### config.mk
export PLATFORM = asap7
export DESIGN_NAME = rc4_decrypt_core
export DESIGN_NICKNAME = d
export VERILOG_FILES = /design/src/rtl/rc4_decrypt_core.sv
export SDC_FILE = /design/constraint.sdc
export NUM_CORES = 1
export LEC_CHECK = 0
export BUFFER_PORTS_ARGS = -buffer_cell BUFx4_ASAP7_75t_R
export CAP_MARGIN = 10
export CORE_MARGIN = 1
export CORE_UTILIZATION = 50
export CORNER = BC
export DETAILED_ROUTE_END_ITERATION = 6
export GPL_TIMING_DRIVEN = 0
export PLACE_DENSITY_LB_ADDON = 0.3
export RECOVER_POWER = 25
export SYNTH_ARGS = -nofsm -noshare
export SYNTH_HDL_FRONTEND = slang
export SYNTH_SLANG_ARGS = --single-unit
### constraint.sdc
# times in ps, capacitances in fF
create_clock -name clock -period 401 [get_ports clock]
set_clock_uncertainty 10 [all_clocks]
set_input_delay 80.2 -clock clock [delete_from_list [all_inputs] [get_ports clock]]
set_output_delay 80.2 -clock clock [all_outputs]
set_load 2 [all_outputs]
### src/rtl/rc4_decrypt_core.sv
// rc4_decrypt_core: one-shot RC4 engine (S init, key schedule, keystream XOR)
// driving an external S RAM, cipher ROM and plaintext RAM; optional early abort on bad text.
module rc4_decrypt_core #(
    parameter int KEY_BYTES  = 3,
    parameter int MSG_LEN    = 32,
    parameter int MSG_ADDR_W = 5,
    parameter bit CHECK_EN   = 1
) (
    input  logic                    clock,
    input  logic                    reset_n,
    input  logic                    start,
    input  logic [8*KEY_BYTES-1:0]  secret_key,
    output logic [7:0]              s_address,
    output logic [7:0]              s_data,
    output logic                    s_wren,
    input  logic [7:0]              s_q,
    output logic [MSG_ADDR_W-1:0]   rom_address,
    input  logic [7:0]              rom_q,
    output logic [MSG_ADDR_W-1:0]   dec_address,
    output logic [7:0]              dec_data,
    output logic                    dec_wren,
    output logic                    busy,
    output logic                    done,
    output logic                    key_valid
);
    localparam int KW = 8 * KEY_BYTES;
    localparam logic [MSG_ADDR_W-1:0] K_LAST = MSG_ADDR_W'(MSG_LEN - 1);

    typedef enum logic [4:0] {
        IDLE, INIT,
        K_RD_SI, K_WT_SI, K_RD_SJ, K_WT_SJ, K_WR_SI, K_WR_SJ,
        P_RD_SI, P_WT_SI, P_RD_SJ, P_WT_SJ, P_WR_SI, P_WR_SJ,
        P_RD_F, P_WT_F, P_WR_DEC, DONE
    } state_t;

    state_t state, state_n;
    logic [7:0] i, i_n, j, j_n, si, si_n, sj, sj_n, c, c_n;
    logic [MSG_ADDR_W-1:0] k, k_n;
    logic [KW-1:0] key, key_n;
    logic [7:0] s_address_n, s_data_n, dec_data_n;
    logic [MSG_ADDR_W-1:0] rom_address_n, dec_address_n;
    logic s_wren_n, dec_wren_n, busy_n, done_n, key_valid_n;
    logic [7:0] j_ksa, j_prga;
    logic pt_ok;

    // The key register rotates one byte per KSA step, so its top byte is always key[i mod KEY_BYTES].
    assign j_ksa  = j + s_q + key[KW-1 -: 8];
    assign j_prga = j + s_q;
    assign pt_ok  = !CHECK_EN || dec_data == 8'h20 || (dec_data >= 8'h61 && dec_data <= 8'h7a);

    always_ff @(posedge clock or negedge reset_n) begin
        if (!reset_n) begin
            state       <= IDLE;
            i           <= '0;
            j           <= '0;
            k           <= '0;
            si          <= '0;
            sj          <= '0;
            c           <= '0;
            key         <= '0;
            s_address   <= '0;
            s_data      <= '0;
            s_wren      <= 1'b0;
            rom_address <= '0;
            dec_address <= '0;
            dec_data    <= '0;
            dec_wren    <= 1'b0;
            busy        <= 1'b0;
            done        <= 1'b0;
            key_valid   <= 1'b0;
        end else begin
            state       <= state_n;
            i           <= i_n;
            j           <= j_n;
            k           <= k_n;
            si          <= si_n;
            sj          <= sj_n;
            c           <= c_n;
            key         <= key_n;
            s_address   <= s_address_n;
            s_data      <= s_data_n;
            s_wren      <= s_wren_n;
            rom_address <= rom_address_n;
            dec_address <= dec_address_n;
            dec_data    <= dec_data_n;
            dec_wren    <= dec_wren_n;
            busy        <= busy_n;
            done        <= done_n;
            key_valid   <= key_valid_n;
        end
    end

    // Outputs are registered, so each branch loads the values the *next* state presents.
    always_comb begin
        state_n       = state;
        i_n           = i;
        j_n           = j;
        k_n           = k;
        si_n          = si;
        sj_n          = sj;
        c_n           = c;
        key_n         = key;
        s_address_n   = s_address;
        s_data_n      = s_data;
        s_wren_n      = 1'b0;
        rom_address_n = rom_address;
        dec_address_n = dec_address;
        dec_data_n    = dec_data;
        dec_wren_n    = 1'b0;
        busy_n        = busy;
        done_n        = 1'b0;
        key_valid_n   = key_valid;
        case (state)
            IDLE: if (start) begin
                state_n     = INIT;
                key_n       = secret_key;
                i_n         = '0;
                s_address_n = '0;
                s_data_n    = '0;
                s_wren_n    = 1'b1;
                busy_n      = 1'b1;
                key_valid_n = 1'b0;
            end
            INIT: if (i == 8'hff) begin
                state_n     = K_RD_SI;
                i_n         = '0;
                j_n         = '0;
                s_address_n = '0;
            end else begin
                i_n         = i + 8'd1;
                s_address_n = i + 8'd1;
                s_data_n    = i + 8'd1;
                s_wren_n    = 1'b1;
            end
            K_RD_SI: state_n = K_WT_SI;
            K_WT_SI: begin
                state_n     = K_RD_SJ;
                si_n        = s_q;
                j_n         = j_ksa;
                s_address_n = j_ksa;
            end
            K_RD_SJ: state_n = K_WT_SJ;
            K_WT_SJ: begin
                state_n     = K_WR_SI;
                s_address_n = i;
                s_data_n    = s_q;
                s_wren_n    = 1'b1;
            end
            K_WR_SI: begin
                state_n     = K_WR_SJ;
                s_address_n = j;
                s_data_n    = si;
                s_wren_n    = 1'b1;
            end
            K_WR_SJ: begin
                key_n = (key << 8) | (key >> (KW - 8));
                if (i == 8'hff) begin
                    state_n       = P_RD_SI;
                    i_n           = 8'd1;
                    j_n           = '0;
                    k_n           = '0;
                    s_address_n   = 8'd1;
                    rom_address_n = '0;
                end else begin
                    state_n     = K_RD_SI;
                    i_n         = i + 8'd1;
                    s_address_n = i + 8'd1;
                end
            end
            P_RD_SI: state_n = P_WT_SI;
            P_WT_SI: begin
                state_n     = P_RD_SJ;
                si_n        = s_q;
                c_n         = rom_q;
                j_n         = j_prga;
                s_address_n = j_prga;
            end
            P_RD_SJ: state_n = P_WT_SJ;
            P_WT_SJ: begin
                state_n     = P_WR_SI;
                sj_n        = s_q;
                s_address_n = i;
                s_data_n    = s_q;
                s_wren_n    = 1'b1;
            end
            P_WR_SI: begin
                state_n     = P_WR_SJ;
                s_address_n = j;
                s_data_n    = si;
                s_wren_n    = 1'b1;
            end
            P_WR_SJ: begin
                state_n     = P_RD_F;
                s_address_n = si + sj;
            end
            P_RD_F: state_n = P_WT_F;
            P_WT_F: begin
                state_n       = P_WR_DEC;
                dec_address_n = k;
                dec_data_n    = s_q ^ c;
                dec_wren_n    = 1'b1;
            end
            P_WR_DEC: if (!pt_ok || k == K_LAST) begin
                state_n     = DONE;
                done_n      = 1'b1;
                busy_n      = 1'b0;
                key_valid_n = pt_ok;
                s_address_n = '0;
                s_data_n    = '0;
            end else begin
                state_n       = P_RD_SI;
                k_n           = k + 1'b1;
                i_n           = i + 8'd1;
                s_address_n   = i + 8'd1;
                rom_address_n = k + 1'b1;
            end
            DONE: state_n = IDLE;
            default: state_n = IDLE;
        endcase
    end
endmodule

==> results of run 1 <==
==> flip-flops by register name, indices dropped and copies added, names as in the netlist <==
register	cells
k	5
busy	1
dec_data	8
sj	8
i	8
state	5
si	8
s_data	8
c	8
key	24
s_address	8
j	8
dec_address	5
key_valid	1
s_wren	1
done	1
dec_wren	1
==> path summary, 6_finish.rpt <==
| check | cells after the start | from | to | slack (ps) |
|---|---|---|---|---|
| max in group asynchronous | 2 | reset_n | sj[2] | 167 |
| hold / removal | 1 | key[9] | key[17] | 28 |
| hold reg to reg | 1 | key[9] | key[17] | 28 |
| min in group asynchronous | 1 | reset_n | key[13] | 46 |
| setup reg to reg | 13 | j[0] | j[4] | 16 |
| setup / recovery | 13 | j[0] | j[4] | 16 |
==> critical path, delay by kind of cell (launching register included) <==
kind	cells	cell delay (ps)
adders and majority gates	4	132
buffers and inverters	3	58
DFF	1	56
xor gates and xnor gates	2	51
AOI/OAI and AO/OA	2	37
and+or+nand+nor	2	25
==> layout make-up <==
type | count | area (um^2) | share of cell area
multi-input combinational | 490 | 53.9 | 0.451
buffer | 45 | 3.48 | 0.0291
inverter | 89 | 3.89 | 0.0326
sequential | 108 | 40.9 | 0.342
tap | 104 | 3.03 | 0.0254
clock buffer | 13 | 1.63 | 0.0137
timing repair buffer | 77 | 7.80 | 0.0652
clock inverter | 2 | 0.175 | 0.00146
tie | 108 | 4.72 | 0.0395
==> metal layers <==
| layer | vias to the layer above | GRT usage | wire length [um] |
|---|---|---|---|
| M5 | 4 | 0.0305 | 77 |
| M1 | 2766 | - | - |
| M2 | 4106 | 0.246 | 799 |
| M4 | 72 | 0.0207 | 251 |
| M3 | 523 | 0.196 | 1060 |
| M7 | - | 0 | 0 |
| M6 | 0 | 0 | 1 |
==> logic make-up (layout without fill, tap and decap cells) <==
logic type	count (synthesis)	in the layout	synth area share
AOI/OAI and AO/OA	221	221	0.245
xor gates and xnor gates	40	40	0.0629
adders and majority gates	19	19	0.0308
buffers and inverters	134	226	0.0721
DFF	108	108	0.400
other	1	108	0.000428
and+or+nand+nor	210	210	0.188
==> power breakdown <==
group          switching (mW)  internal, mW  leakage (nW)  total (mW)
registers               0.119         0.520          11.9       0.640
logic                   0.813         0.808          51.3        1.62
clock network           0.135         0.105          1.47       0.240
==> layout by cell type (no fill, tap or decap), types with 18 or more instances in the layout <==
cell type                Yosys  routed
DFFASRHQNx1_ASAP7_75t_R    108     108
TIEHIx1_ASAP7_75t_R          1     108
INVx1_ASAP7_75t_R           89      89
BUFx4_ASAP7_75t_R            0      84
NAND2x1_ASAP7_75t_R         71      71
AO21x1_ASAP7_75t_R          57      57
OA21x2_ASAP7_75t_R          45      45
BUFx2_ASAP7_75t_R           41      44
AND3x1_ASAP7_75t_R          35      35
NOR2x1_ASAP7_75t_R          34      34
XNOR2x2_ASAP7_75t_R         31      31
AOI21x1_ASAP7_75t_R         31      31
OA211x2_ASAP7_75t_R         31      31
AND2x2_ASAP7_75t_R          20      20
OR3x1_ASAP7_75t_R           18      18
==> qor.tcl, run 1 <==
set qor(hold_viol_final) 0
set qor(floorplan.initialDensity) 0.511
set qor(preCtsSetupSlack_ps) -21.6
set qor(synthFlopType) {DFFASRHQNx1_ASAP7_75t_R}
set qor(cpPeakStageDelay_ps) 63
set qor(numPortBuffers) 76
set qor(synthArstFlopShare) 1.00
set qor(yosysWarnings) 1
set qor(first_global_vias) 6680
set qor(design.portCount) 82
set qor(ys_types) 43
set qor(most_used_standard_cell_by_instance_count_after_synthesis) {DFFASRHQNx1_ASAP7_75t_R}
set qor(place.detailed.instances) 1020
set qor(type_of_the_worst_setup_path) {reg2reg}
set qor(synth_top_cells_by_area) {DFFASRHQNx1_ASAP7_75t_R (40%), NAND2x1_ASAP7_75t_R (6.1%), AO21x1_ASAP7_75t_R (4.9%), XNOR2x2_ASAP7_75t_R (4.9%), OA21x2_ASAP7_75t_R (4.5%)}
set qor(clock-root-buffer) {BUFx4_ASAP7_75t_R}
set qor(layout.cells.non_filler) 1036
set qor(grt_util_all_layers) 0.100
set qor(num_rows) 52
set qor(post-route-cell-area_um2) 120
set qor(post_synthesis_mean_instance_area_um2) 0.140
set qor(status) {completed}
set qor(number_of_endpoints_failing_setup_at_the_final_stage) 0
set qor(min_period_ps) 385
set qor(die_height_um) 16.3
set qor(fin_ws_ps) 15.8
set qor(synth_seq_cells) 108
set qor(syn_inst) 733
set qor(dr.first_iter.drc_count) 186
set qor(clkLatencyLatePin_ps) 51
set qor(clk_pin_slew_worst_paths_ps) 22
set qor(max_slew.worst_pin.slew_ps) 226
set qor(power.density_mw_per_mm2) 20900
set qor(slew_viols_final) 0
set qor(area_delta_synth_final_pct) 16.9
set qor(drt-wirelength-per-cell_um) 2.11
set qor(dr_pass1_iterations) 4
set qor(gp_congestion) 0.582
set qor(cts_made_buffers) 9
set qor(post-cts-setup-buffer-count) 0
set qor(min_path_type) {reg2reg}
set qor(final_layout_size_suffix_gt1_frac) 0.326
set qor(cts.path.max_buffers) 2
set qor(finish.utilization) 0.597
set qor(global_route_wire_length_before_repair_mm) 3.40
set qor(cts.repair.resized) 0
set qor(cts_hold_buffers) 0
set qor(die_w_um) 16.3
set qor(hpwlAfterDp_mm) 1.67
set qor(postRouteAntennaNets) 0
set qor(critPathLaunchType) {flip-flop}
set qor(core-area_um2) 200
set qor(crit_path_max_fanout) 5
set qor(worstPathCellList) {INVx1, AND2x2, FAx1, INVx1, FAx1, FAx1, INVx1, FAx1, XNOR2x2, XNOR2x2, NAND2x1, OA211x2, AOI21x1}
set qor(top_area_cell_type_share_of_the_netlist_area) 0.400
set qor(final_nets) 980
set qor(drt_drc_violations_left) 0
set qor(critical_path_rt_ps) 429
set qor(crit_path_end_kind) {flip-flop}
set qor(gr-total-overflow) 0
set qor(critical_path_arrival_ps) 413
set qor(htree_levels) 3
set qor(syn-cell-area_um2) 102
set qor(cp_common_cell) {FAx1_ASAP7_75t_R}
set qor(grt_max_degree) 109
set qor(inserted_diodes) 0
set qor(tritoncts_clock_tree) {done}
set qor(dieArea_um2) 266
set qor(final.period_utilization) 0.961
set qor(power_mw) 2.50
set qor(synthTopCellsByCount) {DFFASRHQNx1_ASAP7_75t_R (108), INVx1_ASAP7_75t_R (89), NAND2x1_ASAP7_75t_R (71), AO21x1_ASAP7_75t_R (57), OA21x2_ASAP7_75t_R (45)}
set qor(synth.yosys.seq_area_share) 0.400
set qor(ir_worst_vdd_mv) 6.33
set qor(setup_total_negative_slack_ps) 0
set qor(route.final.wire_length_mm) 2.19
set qor(worst_hold_slack_ps) 28.4
set qor(grt_setup_unrepaired) {no}
set qor(fillers) 1057
set qor(cts.sink_count) 108
set qor(placed_cell_area_um2) 118
set qor(yosys.area.top_type) {DFFASRHQNx1_ASAP7_75t_R}
set qor(max_clock_freq_mhz) 2600
set qor(drv.max_cap_violation_count) 0
set qor(slowest_stage) {FAx1_ASAP7_75t_R}
set qor(p_leak_nw) 64.6
set qor(route.detailed.vias_per_inst) 7.21
set qor(slew_headroom) 0.293
set qor(vias) 7471
Note: power is estimated with default switching activity, not from simulation.
==> run 2, diff against run 1 <==
--- a/config.mk
+++ b/config.mk
@@ -5,7 +5,7 @@
 export SDC_FILE = /design/constraint.sdc
 export NUM_CORES = 1
 export LEC_CHECK = 0
-export BUFFER_PORTS_ARGS = -buffer_cell BUFx4_ASAP7_75t_R
+export BUFFER_PORTS_ARGS = -buffer_cell BUFx2_ASAP7_75t_R
 export CAP_MARGIN = 10
 export CORE_MARGIN = 1
 export CORE_UTILIZATION = 50
==> qor.tcl, run 2 (synthesis gave the netlist of run 1 again) <==
set qor(final_layout_size_suffix_gt1_frac) 0.327 ;# was 0.326
set qor(grt_max_degree) 59 ;# was 109
set qor(cp-endpoint) {j[4]} ;# unchanged
set qor(post-cts-setup-buffer-count) 0 ;# unchanged
set qor(min_period_ps) 388 ;# was 385 ps
set qor(dieArea_um2) 266 ;# unchanged
set qor(die_height_um) 16.3 ;# unchanged
set qor(max_slew.worst_pin.slew_ps) 205 ;# was 226 ps
set qor(tritoncts_clock_tree) {done} ;# unchanged
set qor(floorplan.initialDensity) 0.511 ;# unchanged
set qor(final_nets) 980 ;# unchanged
set qor(die_w_um) 16.3 ;# unchanged
set qor(postRouteAntennaNets) 0 ;# unchanged
set qor(cts.repair.resized) 0 ;# unchanged
set qor(worstPathCellList) {INVx1, AND2x2, FAx1, INVx1, FAx1, FAx1, INVx1, FAx1, XNOR2x2, XNOR2x2, NAND2x1, OA211x2, AOI21x1} ;# unchanged
set qor(hold_viol_final) 0 ;# unchanged
set qor(hpwlAfterDp_mm) 1.69 ;# was 1.67 mm
set qor(crit_path_end_kind) {flip-flop} ;# unchanged
set qor(timing.rr.end) {j[4]} ;# unchanged
set qor(cts_hold_buffers) 0 ;# unchanged
set qor(cpPeakStageDelay_ps) 63 ;# about the same
set qor(first_global_vias) 6830 ;# was 6680
set qor(max_clock_freq_mhz) 2580 ;# was 2600 MHz
set qor(number_of_endpoints_failing_setup_at_the_final_stage) 0 ;# unchanged
set qor(slowest_stage) {FAx1_ASAP7_75t_R} ;# unchanged
set qor(drt-wirelength-per-cell_um) 2.14 ;# was 2.11 um
set qor(layout.cells.most_common_list) {BUFx2_ASAP7_75t_R (119), DFFASRHQNx1_ASAP7_75t_R (108), TIEHIx1_ASAP7_75t_R (108), INVx1_ASAP7_75t_R (89), NAND2x1_ASAP7_75t_R (71)} ;# was DFFASRHQNx1_ASAP7_75t_R (108), TIEHIx1_ASAP7_75t_R (108), INVx1_ASAP7_75t_R (89), BUFx4_ASAP7_75t_R (84), NAND2x1_ASAP7_75t_R (71)
set qor(cts.sink_count) 108 ;# unchanged
set qor(timing.critical_path.depth) 13 ;# unchanged
set qor(status) {completed} ;# unchanged
set qor(place.detailed.instances) 1021 ;# was 1020
set qor(clock-root-buffer) {BUFx4_ASAP7_75t_R} ;# unchanged
set qor(power.density_mw_per_mm2) 20900 ;# about the same
set qor(path_buf_inv) 3 ;# unchanged
set qor(critPathLaunch) {j[0]} ;# unchanged
set qor(dr_pass1_iterations) 4 ;# unchanged
set qor(grt_setup_unrepaired) {no} ;# unchanged
set qor(gr-total-overflow) 0 ;# unchanged
set qor(largest_register) {key} ;# unchanged
set qor(cp_common_cell) {FAx1_ASAP7_75t_R} ;# unchanged
set qor(critical_path_rt_ps) 430 ;# was 429 ps
set qor(power_mw) 2.45 ;# was 2.50 mW
set qor(clkLatencyLatePin_ps) 52 ;# was 51 ps
set qor(gp_congestion) 0.577 ;# was 0.582
set qor(p_leak_nw) 61.8 ;# was 64.6 nW
set qor(htree_levels) 3 ;# unchanged
set qor(cp_top_family) {adder cells} ;# unchanged
set qor(crit-reg2reg-launch) {j[0]} ;# unchanged
set qor(cts.path.max_buffers) 2 ;# unchanged
set qor(crit_path_max_fanout) 5 ;# unchanged
set qor(num_rows) 52 ;# unchanged
set qor(layout_commonest_cell) {BUFx2_ASAP7_75t_R}
set qor(grt_util_all_layers) 0.102 ;# was 0.100
set qor(drt_drc_violations_left) 0 ;# unchanged
set qor(reg2reg_depth) 13 ;# unchanged
set qor(slew_viols_final) 0 ;# unchanged
set qor(min_path_type) {in2reg} ;# was reg2reg
set qor(critical_path_arrival_ps) 416 ;# was 413 ps
set qor(final.period_utilization) 0.967 ;# was 0.961
set qor(slew_headroom) 0.359 ;# was 0.293
set qor(layout.cells.non_filler) 1037 ;# was 1036
set qor(core-area_um2) 200 ;# unchanged
set qor(numPortBuffers) 76 ;# unchanged
set qor(clk_pin_slew_worst_paths_ps) 25 ;# was 22 ps
set qor(setup.reg_to_reg.worst_slack_ps) 13 ;# was 16 ps
set qor(global_route_wire_length_before_repair_mm) 3.45 ;# was 3.40 mm
set qor(design.portCount) 82 ;# unchanged
set qor(route.final.wire_length_mm) 2.22 ;# was 2.19 mm
set qor(vias) 7484 ;# was 7471
set qor(area_delta_synth_final_pct) 14.8 ;# was 16.9%
set qor(critPathLaunchType) {flip-flop} ;# unchanged
set qor(type_of_the_worst_setup_path) {reg2reg} ;# unchanged
set qor(ir_worst_vdd_mv) 5.64 ;# was 6.33 mV
set qor(route.detailed.vias_per_inst) 7.22 ;# was 7.21
set qor(dr.first_iter.drc_count) 263 ;# was 186
set qor(largest_register_ffs) 24 ;# unchanged
set qor(inserted_diodes) 0 ;# unchanged
set qor(cts_made_buffers) 9 ;# unchanged
set qor(drv.max_cap_violation_count) 0 ;# unchanged
[run 2: final cells by class]
cell class	instances	area, um^2
multi-input cells	490	53.9
tie cells	108	4.72
clock buffers	10	0.991
inverters	89	3.89
repair buffers	77	5.61
clock inverters	6	0.787
well taps	104	3.03
flip-flops and latches	108	40.9
fillers	1123	82.8
plain buffers	45	3.48
[run 2: worst min-delay path by stage]
stage	startpoint	endpoint	cells past startpoint
after floorplan	busy	busy	1
after global placement	key[7]	key[15]	1
after detailed placement	key[13]	key[21]	1
after CTS	rom_q[3]	c[3]	2
after global routing	rom_q[3]	c[3]	2
final	rom_q[3]	c[3]	2
[run 2: per-stage QoR]
step	utilization	setup TNS, ps	hold WS (ps)	cell area [um^2]	setup slack [ps]
after CTS	0.588	0	27.0	118	12.3
after global routing	0.586	0	25.3	117	0.951
after global placement	0.577	-45.3	28.0	116	-19.6
final	0.586	0	27.1	117	13.2
after floorplan	-	0	27.0	107	7.22
after detailed placement	0.579	-59.9	28.3	116	-22.9
[run 2: power breakdown]
group          internal, mW  total (mW)  switching [mW]
logic                 0.782        1.60           0.813
registers             0.521       0.640           0.120
clock network        0.0689       0.218           0.149
[run 2: per-layer routing]
metal | wire [um] | GRT usage | vias up | part of all wire
M7 | 0 | 0 | - | 0
M6 | 0 | 0 | 0 | 0
M5 | 64 | 0.0248 | 0 | 0.029
M4 | 255 | 0.0253 | 58 | 0.12
M3 | 1090 | 0.204 | 482 | 0.49
M2 | 803 | 0.246 | 4177 | 0.36
M1 | - | - | 2767 | -
==> run 3, diff against run 2 <==
--- a/config.mk
+++ b/config.mk
@@ -8,7 +8,7 @@
 export BUFFER_PORTS_ARGS = -buffer_cell BUFx2_ASAP7_75t_R
 export CAP_MARGIN = 10
 export CORE_MARGIN = 1
-export CORE_UTILIZATION = 50
+export CORE_UTILIZATION = 30
 export CORNER = BC
 export DETAILED_ROUTE_END_ITERATION = 6
 export GPL_TIMING_DRIVEN = 0
==> qor.tcl, run 3 (synthesis gave the netlist of run 1 again) <==
set qor(final.period_utilization) 0.958 ;# was 0.967
set qor(ir_worst_vdd_mv) 4.88 ;# was 5.64 mV
set qor(gr-total-overflow) 0 ;# unchanged
set qor(route.final.wire_length_mm) 2.45 ;# was 2.22 mm
set qor(slowest_stage) {FAx1_ASAP7_75t_R} ;# unchanged
set qor(setup.reg_to_reg.worst_slack_ps) 17 ;# was 13 ps
set qor(crit_path_end_kind) {flip-flop} ;# unchanged
set qor(max_slew.worst_pin.slew_ps) 239 ;# was 205 ps
set qor(power.internal_mw) 1.37 ;# about the same
set qor(drv.max_cap_violation_count) 0 ;# unchanged
set qor(slew_headroom) 0.254 ;# was 0.359
set qor(type_of_the_worst_setup_path) {reg2reg} ;# unchanged
set qor(vias) 7564 ;# was 7484
set qor(tritoncts_clock_tree) {done} ;# unchanged
set qor(final_nets) 981 ;# was 980
set qor(largest_register) {key} ;# unchanged
set qor(swShare) 0.442 ;# was 0.441
set qor(number_of_endpoints_failing_setup_at_the_final_stage) 0 ;# unchanged
set qor(power_mw) 2.46 ;# was 2.45 mW
set qor(crit_path_max_fanout) 5 ;# unchanged
set qor(design.portCount) 82 ;# unchanged
set qor(worstPathCellList) {INVx1, AND2x2, FAx1, INVx1, FAx1, FAx1, INVx1, FAx1, XNOR2x2, XNOR2x2, NAND2x1, OA211x2, AOI21x1} ;# unchanged
set qor(first_global_vias) 6738 ;# was 6830
set qor(largest_register_ffs) 24 ;# unchanged
set qor(clk_pin_slew_worst_paths_ps) 26 ;# was 25 ps
set qor(cp_common_cell) {FAx1_ASAP7_75t_R} ;# unchanged
set qor(htree_levels) 3 ;# unchanged
set qor(core-area_um2) 338 ;# was 200 um^2
set qor(layout_commonest_cell) {BUFx2_ASAP7_75t_R} ;# unchanged
set qor(area_delta_synth_final_pct) 15.4 ;# was 14.8%
set qor(p_comb_frac) 0.653 ;# was 0.650
set qor(cp_top_family) {adder cells} ;# unchanged
set qor(cts.path.max_buffers) 2 ;# unchanged
set qor(cts_made_buffers) 9 ;# unchanged
set qor(grt_setup_unrepaired) {no} ;# unchanged
set qor(global_route_wire_length_before_repair_mm) 3.69 ;# was 3.45 mm
set qor(fillers) 1698 ;# was 1123
set qor(route.detailed.vias_per_inst) 7.08 ;# was 7.22
set qor(postRouteAntennaNets) 0 ;# unchanged
set qor(grt_util_all_layers) 0.0721 ;# was 0.102
set qor(inserted_diodes) 0 ;# unchanged
set qor(clockPowerShare) 0.086 ;# was 0.089
set qor(status) {completed} ;# unchanged
set qor(die_height_um) 20.5 ;# was 16.3 um
set qor(dr_pass1_iterations) 4 ;# unchanged
set qor(hold_viol_final) 0 ;# unchanged
set qor(power.density_mw_per_mm2) 20800 ;# was 20900 mW/mm^2
set qor(min_period_ps) 384 ;# was 388 ps
set qor(net-switching-power_mw) 1.09 ;# was 1.08 mW
set qor(setup_total_negative_slack_ps) 0 ;# unchanged
set qor(clkLatencyLatePin_ps) 52 ;# about the same
set qor(fin_ws_ps) 16.7 ;# was 13.2 ps
set qor(cts.sink_count) 108 ;# unchanged
set qor(min_path_type) {in2async} ;# was in2reg
set qor(cpPeakStageDelay_ps) 62 ;# was 63 ps
set qor(critical_path_arrival_ps) 415 ;# was 416 ps
set qor(final_layout_size_suffix_gt1_frac) 0.327 ;# unchanged
set qor(hpwlAfterDp_mm) 1.87 ;# was 1.69 mm
set qor(cts_hold_buffers) 0 ;# unchanged
set qor(gp_congestion) 0.589 ;# was 0.577
set qor(layout.cells.most_common_list) {BUFx2_ASAP7_75t_R (120), DFFASRHQNx1_ASAP7_75t_R (108), TIEHIx1_ASAP7_75t_R (108), INVx1_ASAP7_75t_R (89), NAND2x1_ASAP7_75t_R (71)} ;# was BUFx2_ASAP7_75t_R (119), DFFASRHQNx1_ASAP7_75t_R (108), TIEHIx1_ASAP7_75t_R (108), INVx1_ASAP7_75t_R (89), NAND2x1_ASAP7_75t_R (71)
set qor(preCtsSetupSlack_ps) -22.5 ;# was -22.9 ps
set qor(num_rows) 68 ;# was 52
set qor(drt_drc_violations_left) 0 ;# unchanged
set qor(clock-root-buffer) {BUFx4_ASAP7_75t_R} ;# unchanged
set qor(die_w_um) 20.5 ;# was 16.3 um
set qor(post-cts-setup-buffer-count) 0 ;# unchanged
set qor(numPortBuffers) 76 ;# unchanged
set qor(p_leak_nw) 61.7 ;# was 61.8 nW
set qor(path_buf_inv) 3 ;# unchanged
set qor(dieArea_um2) 419 ;# was 266 um^2
set qor(drt-wirelength-per-cell_um) 2.30 ;# was 2.14 um
set qor(critPathLaunchType) {flip-flop} ;# unchanged
set qor(grt_max_degree) 56 ;# was 59
set qor(critical_path_rt_ps) 431 ;# was 430 ps
set qor(pwr-share-seq) 0.261 ;# about the same
set qor(slew_viols_final) 0 ;# unchanged
set qor(floorplan.initialDensity) 0.302 ;# was 0.511
set qor(worst_hold_slack_ps) 11.9 ;# was 27.1 ps
set qor(cts.repair.resized) 0 ;# unchanged
set qor(dr.first_iter.drc_count) 280 ;# was 263
set qor(max_clock_freq_mhz) 2600 ;# was 2580 MHz
-- run 3: changes by cell type in the layout (fill, tap and decap cells not counted) --
cell / change
CKINVDCx6p67_ASAP7_75t_R: -1
INVx4_ASAP7_75t_R: -1
INVx5_ASAP7_75t_R: +1
BUFx2_ASAP7_75t_R: +1
-- run 3: final cells by class --
type | instances | area, um^2 | area share
Clock buffer | 10 | 0.991 | 0.00840
Tap cell | 136 | 3.97 | 0.0336
Sequential cell | 108 | 40.9 | 0.347
Buffer | 45 | 3.48 | 0.0295
Inverter | 89 | 3.89 | 0.0330
Clock inverter | 5 | 0.452 | 0.00383
Tie cell | 108 | 4.72 | 0.0400
Multi-Input combinational cell | 490 | 53.9 | 0.457
Timing Repair Buffer | 78 | 5.69 | 0.0482
-- run 3: power groups by stage --
stage / clock network [mW] / logic [mW] / registers [mW]
detailed placement: 0 / 1.60 / 0.651
floorplan: 0 / 1.40 / 0.631
global route: 0.228 / 1.68 / 0.649
finish: 0.211 / 1.60 / 0.640
global placement: 0 / 1.60 / 0.652
CTS: 0.216 / 1.61 / 0.640
-- run 3: per-stage QoR --
stage           util  instance area [um^2]  std cells
2_1_floorplan      -                   107        840
3_3_place_gp   0.344                   116       1052
3_5_place_dp   0.346                   117       1054
4_1_cts        0.351                   119       1069
5_1_grt        0.349                   118       1069
6_report       0.349                   118       1069
-- run 3: worst paths after layout --
path,startpoint,endpoint,cells after the start
worst min-delay path,reset_n,key[12],1
min in group clock,key[15],key[23],1
max in group asynchronous,reset_n,s_data[6],2
worst min register to register,key[15],key[23],1
worst max-delay path,j[0],j[4],13
worst max register to register,j[0],j[4],13
-- run 3: layer usage --
layer  routed length [um]  GRT usage  vias up  share of wire
M6                      0          0        0              0
M5                     76     0.0200        0          0.031
M4                    203     0.0156       69          0.083
M7                      0          0        -              0
M2                    986      0.176     4311           0.40
M3                   1190      0.141      416           0.48
M1                      -          -     2768              -
-- run 3: worst register-to-register path: stages (launching register included) --
cell and delay, ps:
DFFASRHQNx1_ASAP7_75t_R 57, INVx1_ASAP7_75t_R 18, AND2x2_ASAP7_75t_R 19, FAx1_ASAP7_75t_R 14, INVx1_ASAP7_75t_R 24, FAx1_ASAP7_75t_R 63
FAx1_ASAP7_75t_R 27, INVx1_ASAP7_75t_R 18, FAx1_ASAP7_75t_R 28, XNOR2x2_ASAP7_75t_R 30, XNOR2x2_ASAP7_75t_R 21, NAND2x1_ASAP7_75t_R 7
OA211x2_ASAP7_75t_R 28, AOI21x1_ASAP7_75t_R 10
